`src/rtl/dmem_access_pkg.sv`:
```
// Shared types and constants for the data-memory access controller.
package dmem_access_pkg;

    // Default number of 16-bit halfword locations behind the controller.
    localparam int unsigned MEM_DEPTH_DEF = 128;

    // Requester port indices.
    localparam logic PORT_CPU = 1'b0;
    localparam logic PORT_DBG = 1'b1;

    // Controller FSM states.
    typedef enum logic [1:0] {
        StIdle  = 2'd0,
        StIssue = 2'd1,
        StResp  = 2'd2
    } state_e;

endpackage

```
`src/rtl/rr_arb2.sv`:
```
// Two-requester round-robin arbiter: on a tie, the port that was not granted last wins.
module rr_arb2 (
    input  logic [1:0] req_i,
    input  logic       last_grant_i,
    output logic [1:0] gnt_o
);

    // One-hot grant; a lone request always wins.
    always_comb begin
        gnt_o    = 2'b00;
        gnt_o[0] = req_i[0] & (~req_i[1] | last_grant_i);
        gnt_o[1] = req_i[1] & (~req_i[0] | ~last_grant_i);
    end

endmodule

```
`src/rtl/dmem_access_ctrl.sv`:
```
// Two-port arbiter/sequencer in front of the halfword data memory.
// Port 0 is the pipeline MEM stage, port 1 the debug/DMA loader.
// Optional: define DMEM_ACCESS_BOUNDS_CHECK_EN to reject misaligned or out-of-range
// accesses with a one-cycle error ack instead of issuing them to the memory.
module dmem_access_ctrl
    import dmem_access_pkg::*;
#(
    parameter int unsigned MEM_DEPTH = MEM_DEPTH_DEF,
    parameter int unsigned ADDR_W    = 32,
    parameter int unsigned DATA_W    = 32
) (
    input  logic              clk,
    input  logic              reset,
    input  logic              p0_req,
    input  logic              p0_we,
    input  logic [ADDR_W-1:0] p0_addr,
    input  logic [DATA_W-1:0] p0_wdata,
    output logic              p0_ack,
    output logic [DATA_W-1:0] p0_rdata,
    output logic              p0_err,
    input  logic              p1_req,
    input  logic              p1_we,
    input  logic [ADDR_W-1:0] p1_addr,
    input  logic [DATA_W-1:0] p1_wdata,
    output logic              p1_ack,
    output logic [DATA_W-1:0] p1_rdata,
    output logic              p1_err,
    output logic [ADDR_W-1:0] mem_address,
    output logic [DATA_W-1:0] mem_writedata,
    output logic              mem_write_en,
    output logic              mem_read_en,
    input  logic [DATA_W-1:0] mem_data,
    output logic              busy
);

    state_e            state_q;
    logic              last_grant_q;
    logic              resp_port_q;
    logic              resp_rd_q;
    logic [1:0]        ack_q;
    logic [1:0]        err_q;
    logic [ADDR_W-1:0] mem_address_q;
    logic [DATA_W-1:0] mem_writedata_q;
    logic              mem_write_en_q;
    logic              mem_read_en_q;
    logic [DATA_W-1:0] p0_rdata_q;
    logic [DATA_W-1:0] p1_rdata_q;

    logic [1:0]        gnt;
    logic              win_port;
    logic              win_we;
    logic [ADDR_W-1:0] win_addr;
    logic [DATA_W-1:0] win_wdata;
    logic              reject;

    rr_arb2 u_arb (
        .req_i        ({p1_req, p0_req}),
        .last_grant_i (last_grant_q),
        .gnt_o        (gnt)
    );

    // Steer the winning port's command onto a common path.
    always_comb begin
        win_port  = gnt[1];
        win_we    = gnt[1] ? p1_we    : p0_we;
        win_addr  = gnt[1] ? p1_addr  : p0_addr;
        win_wdata = gnt[1] ? p1_wdata : p0_wdata;
    end

`ifdef DMEM_ACCESS_BOUNDS_CHECK_EN
    logic [ADDR_W:0] win_addr_hi;

    // Word must start on an even halfword and its second half must lie inside the array.
    always_comb begin
        win_addr_hi = {1'b0, win_addr} + {{ADDR_W{1'b0}}, 1'b1};
        reject      = win_addr[0] | (win_addr_hi >= (ADDR_W + 1)'(MEM_DEPTH));
    end
`else
    assign reject = 1'b0;
`endif

    // Sequencer FSM with all memory-side and ack outputs registered.
    always_ff @(posedge clk or posedge reset) begin
        if (reset) begin
            state_q         <= StIdle;
            last_grant_q    <= PORT_DBG;
            resp_port_q     <= PORT_CPU;
            resp_rd_q       <= 1'b0;
            ack_q           <= 2'b00;
            err_q           <= 2'b00;
            mem_address_q   <= '0;
            mem_writedata_q <= '0;
            mem_write_en_q  <= 1'b0;
            mem_read_en_q   <= 1'b0;
            p0_rdata_q      <= '0;
            p1_rdata_q      <= '0;
        end else begin
            // Enables and acks are single-cycle pulses unless re-armed below.
            mem_write_en_q <= 1'b0;
            mem_read_en_q  <= 1'b0;
            ack_q          <= 2'b00;
            err_q          <= 2'b00;
            unique case (state_q)
                StIdle: begin
                    if (|gnt) begin
                        last_grant_q <= win_port;
                        resp_port_q  <= win_port;
                        if (reject) begin
                            // Rejected: skip the memory and ack with error next cycle.
                            resp_rd_q        <= 1'b0;
                            ack_q[win_port]  <= 1'b1;
                            err_q[win_port]  <= 1'b1;
                            state_q          <= StResp;
                        end else begin
                            mem_address_q   <= win_addr;
                            mem_writedata_q <= win_wdata;
                            mem_write_en_q  <= win_we;
                            mem_read_en_q   <= ~win_we;
                            resp_rd_q       <= ~win_we;
                            state_q         <= StIssue;
                        end
                    end
                end
                StIssue: begin
                    ack_q[resp_port_q] <= 1'b1;
                    state_q            <= StResp;
                end
                StResp: begin
                    if (resp_rd_q) begin
                        if (resp_port_q == PORT_DBG) begin
                            p1_rdata_q <= mem_data;
                        end else begin
                            p0_rdata_q <= mem_data;
                        end
                    end
                    state_q <= StIdle;
                end
                default: state_q <= StIdle;
            endcase
        end
    end

    assign mem_address   = mem_address_q;
    assign mem_writedata = mem_writedata_q;
    assign mem_write_en  = mem_write_en_q;
    assign mem_read_en   = mem_read_en_q;
    assign busy          = (state_q != StIdle);

    assign p0_ack = ack_q[0];
    assign p1_ack = ack_q[1];
    assign p0_err = err_q[0];
    assign p1_err = err_q[1];

    // Registered-read memory data is only present during RESP, so forward it while acking.
    always_comb begin
        p0_rdata = p0_rdata_q;
        p1_rdata = p1_rdata_q;
        if (state_q == StResp && resp_rd_q) begin
            if (resp_port_q == PORT_DBG) begin
                p1_rdata = mem_data;
            end else begin
                p0_rdata = mem_data;
            end
        end
    end

endmodule
```
`config.mk`:
```
export PLATFORM = asap7
export DESIGN_NAME = dmem_access_ctrl
export DESIGN_NICKNAME = d
export VERILOG_FILES = /design/src/rtl/dmem_access_pkg.sv /design/src/rtl/rr_arb2.sv /design/src/rtl/dmem_access_ctrl.sv
export SDC_FILE = /design/constraint.sdc
export NUM_CORES = 1
export LEC_CHECK = 0
export BUFFER_PORTS_ARGS = -buffer_cell BUFx2_ASAP7_75t_R
export CAP_MARGIN = 20
export CORE_ASPECT_RATIO = 2
export CORE_MARGIN = 2
export CORE_UTILIZATION = 50
export CORNER = TC
export CTS_CLUSTER_SIZE = 10
export DETAILED_ROUTE_END_ITERATION = 10
export PLACE_DENSITY = 0.82
export SETUP_SLACK_MARGIN = 30.0
export SYNTH_ARGS = -nofsm -noshare
export SYNTH_HDL_FRONTEND = slang
export SYNTH_SLANG_ARGS = --single-unit
```
`constraint.sdc`:
```
# times in ps, capacitances in fF
create_clock -name clk -period 630 [get_ports clk]
set_clock_uncertainty 10 [all_clocks]
set_input_delay 63 -clock clk [delete_from_list [all_inputs] [get_ports clk]]
set_output_delay 63 -clock clk [all_outputs]
set_load 1 [all_outputs]
```
==> out/results.ini, run 1 <==
[cts]
post-cts-setup-buffers = 0
clockBufferDepth = 2
cts_buffers = 17
htreeDepth = 4
clock_latency_ps = 83
clock-sinks = 137
cts_root_buf = BUFx4
cts_tree = built
clk_pin_slew_worst_paths_ps = 14

[drt]
viasPerCell = 6.02
wl_m2_um = 727
num_vias = 7215
wl_m4_um = 480
final_antenna_net_count = 0
firstDrtPassIters = 4
drc = 0
wl_per_cell_um = 2.21
drtIter0Drc = 160
wirelength_mm = 2.64
wl_m3_mm = 1.16

[layout]
syn_to_final_growth_pct = 38.5
drive_gt1_share_pct = 50.8
final_util_pct = 71.5
design_area_um2 = 129
n_fill_cell = 931
final_nets = 1211
antenna_cells = 0

[floorplanning]
io_pins = 301
die_x_um = 13.7
rows = 70
start_util_pct = 51.6
fp.coreArea_um2 = 181
dieArea_um2 = 318
die_h_um = 23.3

[flow_run]
max_cap_violations = 0

[run_status]
outcome = finished, final reports clean

[placed_design]
place.gp.congestion = 0.585
hpwl_mm = 2.05
portBuffers = 298
postPlaceCellArea_um2 = 122

[worst_hold_path]
hp-class = input pin to register
min_from = p0_we

[synth]
ys_ff_latch = 137
netlist.top_cell.by_area = DFFASRHQNx1
synth.area.top_cells = DFFASRHQNx1 56%, OA22x2 10%, AO21x1 9.2%
synth.distinct_cells = 23
yosys_warnings = 1
synth_top_area_share_pct = 55.7
seq_area_frac_synth_pct = 55.7
synth_area_um2 = 93.3
syn_inst = 600
avgSynthCellArea_um2 = 0.155

[power]
power_leakage_nw = 84.2
ir_drop_uv = 4860
powerDensity_nw_per_um2 = 10800

[setup_path]
cpPeakStageDelay_ps = 112
path_cells = INVx1, OR4x1, BUFx6f, NAND2x1, OA21x2, BUFx2
cp_slowest_cell = OR4x1
start_kind = register
critPathKind = register to output port
worstPathArrival_ps = 456
critPathMaxFanout = 42
endpoint_kind = output port
crit_start = state_q[0]
rr_startpoint = state_q[0]
required_ps = 557

[sta]
fin_setup_tns_ps = 0
hold_viol_final = 0
relSlewSlack_pct = 21.0
maxSlewViolCount = 0
grt_setup_unrepaired = false
worstMarginPinSlew_ps = 253
fmax_ghz = 1.89
min_period_ps = 529
setup_viol = 0
fin_crit_sh_pct = 84.0

[global_route]
grt_use_total_pct = 9.90
grt-ovfl-total = 0
first_global_vias = 7144
grt_max_degree = 86
grt_pass1_wl_mm = 3.92

cell type report:
cell class / count / area (um2) / area share (%)
Sequential cell: 137 / 51.9 / 40.2
Clock buffer: 27 / 4.64 / 3.59
Inverter: 78 / 3.47 / 2.69
Clock inverter: 5 / 0.408 / 0.316
Tap cell: 140 / 4.08 / 3.16
Multi-Input combinational cell: 337 / 34.0 / 26.3
Timing Repair Buffer: 335 / 24.6 / 19.0
Tie cell: 139 / 6.08 / 4.71
routing by layer:
metal	vias to the layer above	track usage, %	share of wire [%]
M7	-	0	0
M6	0	0	0
M5	0	6.17	10
M4	179	8.71	18
M3	566	18.4	44
M2	3756	16.1	28
M1	2714	-	-
flip-flops by register name (all words and copies together) (netlist names), 2 cells and up:
name,cells
mem_writedata,32
p0_rdata_q,32
mem_address,32
ack_q,2
p1_rdata_q,32
state_q,2
where the power goes:
| part | total (mW) | switching [mW] | internal (mW) |
|---|---|---|---|
| combinational | 0.643 | 0.297 | 0.346 |
| clock | 0.248 | 0.0990 | 0.149 |
| sequential | 0.499 | 0.0507 | 0.448 |
worst paths after layout:
path	endpoint	slack [ps]	depth (start not counted)
max	p1_rdata[2]	101	6
min	resp_rd_q	4	3
max reg2reg	p1_rdata_q[2]	247	5
min reg2reg	ack_q[0]	57	1
max in group asynchronous	mem_writedata[5]	435	4
min in group asynchronous	p1_rdata_q[0]	18	3
timing repair:
action	4_1_cts	5_1_grt
hold buffers	32	1
resized for setup	0	0
endpoints found under the hold margin	63	1
worst max-delay path, delay by kind of cell, from the launching register on:
family,cells,cell delay (ps)
AO/OA/AOI/OAI,1,27
buffers and inverters,3,111
flip-flops,1,76
AND/OR/NAND/NOR,2,138
cell usage in the layout (no fill, tap or decap), drive strengths merged:
| cell type | count |
|---|---|
| OR5 | 1 |
| AND3 | 2 |
| AO21 | 98 |
| OA22 | 64 |
| OAI21 | 1 |
| AO32 | 2 |
| TIELO | 2 |
| DFFASRHQN | 137 |
| INV | 83 |
| TIEHI | 137 |
| OA21 | 34 |
| NOR2 | 32 |
| BUF | 362 |
| AND4 | 1 |
| OA211 | 1 |
| OR4 | 1 |
| NAND2 | 34 |
| AND2 | 66 |
metrics by stage:
step	hold WS, ps	power, mW	setup slack [ps]	instances
5_1_grt	1.71	1.44	89.3	1198
3_3_place_gp	56.8	1.14	206	1133
6_report	4.42	1.39	101	1198
4_1_cts	1.49	1.40	107	1197
3_5_place_dp	57.0	1.15	198	1133
2_1_floorplan	57.3	0.940	35.7	737
cell families (layout without fill, tap and decap cells):
logic type      Yosys count  in the layout  share of synthesized area (%)
simple gates            137            137                           13.0
compound gates          200            200                           23.4
other cells               2            139                         0.0938
buf+inv                 124            445                           7.83
flops                   137            137                           55.7
synth_stat cells:
cell and number:
AND2x2 66, AND3x1 2, AND4x1 1, AO21x1 98
AO32x1 2, BUFx2 30, BUFx3 10, BUFx4f 2
BUFx6f 4, DFFASRHQNx1 137, INVx1 77, INVx2 1
NAND2x1 33, NAND2x2 1, NOR2x1 32, OA211x2 1
OA21x2 34, OA22x2 64, OAI21x1 1, OR4x1 1
OR5x1 1, TIEHIx1 1, TIELOx1 1
No activity file was read; power rests on OpenSTA's default activity.
==> run 2: changes to the inputs <==
- clock period: 630 -> 535 ps (I/O delays scaled with it)
==> run 2 against run 1 <==
- sequential cell count did not move
- count of clock-buffer cells in the layout rose by 1
- total power rose by 22%
- sequential power rose by 18%
- largest cell class unchanged
- global-route usage rose by 0.20 points
- die area did not move
- clock power rose by 24%
- critical path type unchanged
==> out/results.ini, run 2 (synthesis results as in run 1) <==
[run_status]
outcome = finished, final reports clean

[cts]
clock-sinks = 137  ; unchanged
clk_pin_slew_worst_paths_ps = 15  ; +2 ps
clockBufferDepth = 2  ; unchanged
post-cts-setup-buffers = 0  ; unchanged
ctsResizeCount = 0  ; unchanged
cts_tree = built
clock_latency_ps = 84  ; about the same
cts_buffers = 17  ; unchanged
htreeDepth = 4  ; unchanged
cts_root_buf = BUFx4

[setup_path]
critPathKind = register to output port
path_buf_inv = 3  ; unchanged
rr_startpoint = state_q[1]
critPathMaxFanout = 64  ; +52%
start_kind = register
cp_slowest_cell = DFFASRHQNx1
worstPathArrival_ps = 409  ; -47 ps
r2r-end = mem_address[1]
path_cells = INVx1, OR4x1, BUFx3, NAND2x1, OA21x2, BUFx2
cp_top_family = buffers and inverters
required_ps = 472  ; -86 ps
endpoint_kind = output port
r2r_setup_slack_ps = 181  ; -66 ps
cpPeakStageDelay_ps = 76  ; -36 ps
rr_worst_depth = 6  ; +1

[layout]
final_cell_mix = 455 x BUFx2, 137 x DFFASRHQNx1, 137 x TIEHIx1, 96 x AO21x1, 76 x INVx1
n_fill_cell = 819  ; -12%
final_util_pct = 76.5  ; +5.0 points
final_common_cell = BUFx2
design_area_um2 = 138  ; +7.0%
antenna_cells = 0  ; unchanged
drive_gt1_share_pct = 55.8  ; +5.0 points
final_nets = 1331  ; +9.9%
multi_input_area_um2 = 34.0  ; unchanged
finalNonFillerCells = 1318  ; +10%
seqCellArea_um2 = 51.9  ; unchanged
syn_to_final_growth_pct = 48.2

[placed_design]
hpwl_mm = 2.05  ; -0.13%
portBuffers = 298  ; unchanged
placed_cells = 1133  ; unchanged
place_ws_ps = 157  ; -40.9 ps
place.gp.congestion = 0.586  ; +0.21%
postPlaceCellArea_um2 = 122  ; unchanged

[global_route]
grt_max_degree = 94  ; +9.3%
grt-ovfl-total = 0  ; unchanged
grt_pass1_wl_mm = 4.02  ; +2.6%
first_global_vias = 7282  ; +1.9%
grt_use_total_pct = 10.1  ; +0.20 points

[drt]
viasPerCell = 6.19  ; +2.7%
wl_per_cell_um = 2.19  ; -0.82%
drc = 0  ; unchanged
num_vias = 8153  ; +13%
wirelength_mm = 2.88  ; +9.1%
drtIter0Drc = 191  ; +19%
firstDrtPassIters = 4  ; unchanged
final_antenna_net_count = 0  ; unchanged

[sta]
relSlewSlack_pct = 12.1  ; -8.9 points
worstMarginPinSlew_ps = 281  ; +28.4 ps
hold_viol_final = 0  ; unchanged
fmax_ghz = 2.12
whs_ps = 2.33  ; -2.08 ps
setup_viol = 0  ; unchanged
maxSlewViolCount = 0  ; unchanged
grt_setup_unrepaired = false
min_period_ps = 472
fin_crit_sh_pct = 88.3
setup_slack_ps = 62.7  ; -38.3 ps
fin_setup_tns_ps = 0  ; unchanged

[power]
ir_drop_uv = 4970  ; +2.4%
power.total_mw = 1.70  ; +22%
powerDensity_nw_per_um2 = 12300  ; +14%
power_leakage_nw = 92.9  ; +10%

[floorplanning]
die_h_um = 23.3  ; unchanged
start_util_pct = 51.6  ; unchanged
die_x_um = 13.7  ; unchanged
io_pins = 301  ; unchanged
rows = 70  ; unchanged
fp.coreArea_um2 = 181  ; unchanged
dieArea_um2 = 318  ; unchanged

[worst_hold_path]
min_to = mem_address[2]
hp-class = input pin to register
min_from = p1_addr[2]
hold_depth = 3  ; unchanged

[flow_run]
max_cap_violations = 0  ; unchanged

run 2: worst max path at each step:
stage | startpoint | to | slack, ps | depth (start not counted)
2_1_floorplan | reset | last_grant_q | 210 | 1
3_3_place_gp | state_q[0] | p1_rdata[3] | 166 | 6
3_5_place_dp | state_q[0] | p1_rdata[23] | 157 | 6
4_1_cts | state_q[0] | p1_rdata[23] | 67 | 6
5_1_grt | state_q[0] | p1_rdata[22] | 46 | 6
6_report | state_q[0] | p1_rdata[1] | 63 | 6
run 2: metal layers:
layer | track usage [%] | routed length, um | vias to the layer above
M1 | - | - | 2954
M2 | 17.2 | 787 | 4256
M3 | 18.3 | 1310 | 750
M4 | 8.55 | 516 | 187
M5 | 6.41 | 266 | 4
M6 | 0 | 0 | 2
M7 | 0 | 0 | -
run 2: tightest hold or removal path, stage by stage:
cell	delay [ps]
BUFx2	15
AO21x1	19
OA22x2	24
run 2: power by group:
part	total (mW)	internal (mW)	switching, mW	leakage (nW)
clock	0.308	0.190	0.118	7.58
combinational	0.804	0.435	0.369	60.8
sequential	0.588	0.527	0.0610	24.5
total	1.70	1.15	0.548	92.9
run 2: layout make-up:
type                       instances  share of cell area [%]
tap                              140                    2.95
inverter                          78                    2.51
tie                              139                    4.40
clock inverter                     4                   0.222
clock buffer                      28                    3.62
multi-input combinational        337                    24.6
sequential                       137                    37.6
timing repair buffer             455                    24.1
run 2: repair_timing:
item | in CTS | in global routing
hold buffers | 67 | 86
endpoints found under the setup margin | 0 | 0
endpoints found under the hold margin | 91 | 76
==> run 3: changes to the inputs <==
- CORE_ASPECT_RATIO: 2 -> unset
==> run 3 against run 2 <==
- register-to-register slack worse by 17 ps
- routed wire length up 1.8%
- first-iteration DRC count down 2.6%
- utilization up 0.54 points
- combinational power up 6.0%
- critical endpoint is now p1_rdata[23]
==> out/results.ini, run 3 (synthesis results as in run 1) <==
[run_status]
outcome = finished, final reports clean

[setup_path]
endpoint_kind = output port
cpPeakStageDelay_ps = 76  ; about the same
critPathKind = register to output port
start_kind = register
critPathMaxFanout = 64  ; unchanged
cp_slowest_cell = DFFASRHQNx1
path_cells = INVx1, OR4x1, BUFx3, NAND2x1, OA21x2, BUFx2
path_buf_inv = 3  ; unchanged
worstPathArrival_ps = 411  ; +2 ps
required_ps = 472  ; about the same
cp_top_family = buffers and inverters

[global_route]
first_global_vias = 6800  ; -6.6%
grt_max_degree = 97  ; +3.2%
grt_use_total_pct = 10.0  ; -0.055 points
grt-ovfl-total = 0  ; unchanged
grt_pass1_wl_mm = 3.88  ; -3.5%

[layout]
final_common_cell = BUFx2
n_fill_cell = 810  ; -1.1%
antenna_cells = 0  ; unchanged
syn_to_final_growth_pct = 48.1  ; about the same
final_cell_mix = 473 x BUFx2, 137 x DFFASRHQNx1, 137 x TIEHIx1, 96 x AO21x1, 76 x INVx1
final_nets = 1350  ; +1.4%
drive_gt1_share_pct = 56.5  ; +0.70 points

[sta]
grt_setup_unrepaired = false
maxSlewViolCount = 0  ; unchanged
fin_setup_tns_ps = 0  ; unchanged
whs_ps = 4.61  ; +2.28 ps
min_period_ps = 474  ; +1.84 ps
fin_crit_sh_pct = 88.6  ; +0.34 points
hold_viol_final = 0  ; unchanged
setup_viol = 0  ; unchanged
worstMarginPinSlew_ps = 283  ; +1.48 ps
relSlewSlack_pct = 11.7  ; -0.46 points
fmax_ghz = 2.11  ; -0.39%

[power]
power_leakage_nw = 94.0  ; +1.2%
ir_drop_uv = 3610  ; -27%
powerDensity_nw_per_um2 = 12600  ; +2.2%
power.total_mw = 1.74  ; +2.2%

[cts]
clk_pin_slew_worst_paths_ps = 15  ; about the same
clockBufferDepth = 2  ; unchanged
clock-sinks = 137  ; unchanged
cts_root_buf = BUFx4
post-cts-setup-buffers = 0  ; unchanged
htreeDepth = 4  ; unchanged
cts_buffers = 17  ; unchanged
clock_latency_ps = 82  ; -2 ps
cts_tree = built

[drt]
num_vias = 8414  ; +3.2%
final_antenna_net_count = 0  ; unchanged
wl_per_cell_um = 2.27  ; +3.6%
wl_m3_mm = 1.30  ; -0.91%
wl_m4_um = 567  ; +9.9%
viasPerCell = 6.50  ; +5.0%
wirelength_mm = 2.94  ; +1.8%
drc = 0  ; unchanged
wl_m2_um = 870  ; +11%
firstDrtPassIters = 4  ; unchanged
drtIter0Drc = 186  ; -2.6%

[floorplanning]
dieArea_um2 = 312  ; -2.1%
rows = 49  ; -30%
io_pins = 301  ; unchanged
start_util_pct = 52.0  ; +0.38 points
die_x_um = 17.7  ; +29%
die_h_um = 17.7  ; -24%
fp.coreArea_um2 = 179  ; -0.73%

[flow_run]
max_cap_violations = 0  ; unchanged

[worst_hold_path]
hp-class = input pin to register

[placed_design]
portBuffers = 298  ; unchanged
hpwl_mm = 1.98  ; -3.5%
place.gp.congestion = 0.572  ; -2.4%

run 3: cell count changes in the layout (fill, tap and decap cells not counted):
cell	delta
INVx4	+1
BUFx2	+18
BUFx8	-3
INVx5	+3
run 3: through the flow:
step	setup WS (ps)	area, um2	std cells	utilization (%)
3_3_place_gp	168	121	1091	67.2
2_1_floorplan	210	99.3	737	-
4_1_cts	67.9	129	1165	71.8
6_report	60.8	138	1295	77.0
3_5_place_dp	159	121	1091	67.2
5_1_grt	41.8	138	1295	77.0
run 3: worst reg2reg max path: stages, from the launching register on:
cell and delay (ps):
DFFASRHQNx1 87, NAND2x2 17, AO21x2 30, INVx2 89
OA22x2 101, BUFx2 19
run 3: layer usage:
metal  up-vias  track usage [%]
M1        2992                -
M2        4307             19.8
M3         924             16.8
M4         187             9.05
M5           4             4.81
M6           0                0
M7           -                0
run 3: path summary, 6_finish.rpt:
path                          startpoint                 to  slack [ps]  cells past startpoint
max reg2reg                   state_q[1]    mem_address[22]         163                      5
min                         p1_wdata[18]  mem_writedata[18]           5                      3
max in group asynchronous          reset     mem_address[9]         347                      4
max                           state_q[0]       p1_rdata[23]          61                      6
min reg2reg                p1_rdata_q[0]      p1_rdata_q[0]          57                      2
min in group asynchronous          reset     p0_rdata_q[23]          12                      3
run 3: layout make-up:
class,instances,area (um2),area share [%]
sequential,137,51.9,37.6
timing repair buffer,474,34.7,25.1
multi-input combinational,337,34.0,24.6
tie,139,6.08,4.40
clock buffer,24,4.40,3.19
inverter,78,3.47,2.51
tap,98,2.86,2.07
clock inverter,8,0.700,0.507
run 3: power by group:
part           total [mW]  internal, mW  switching, mW  leakage [nW]
clock               0.298         0.174          0.124          7.28
sequential          0.588         0.527         0.0605          24.5
combinational       0.852         0.468          0.384          62.2
run 3: what timing repair did:
item,in CTS,in global routing
hold endpoints to repair,73,108
gates resized for setup,0,0
hold buffers,42,130
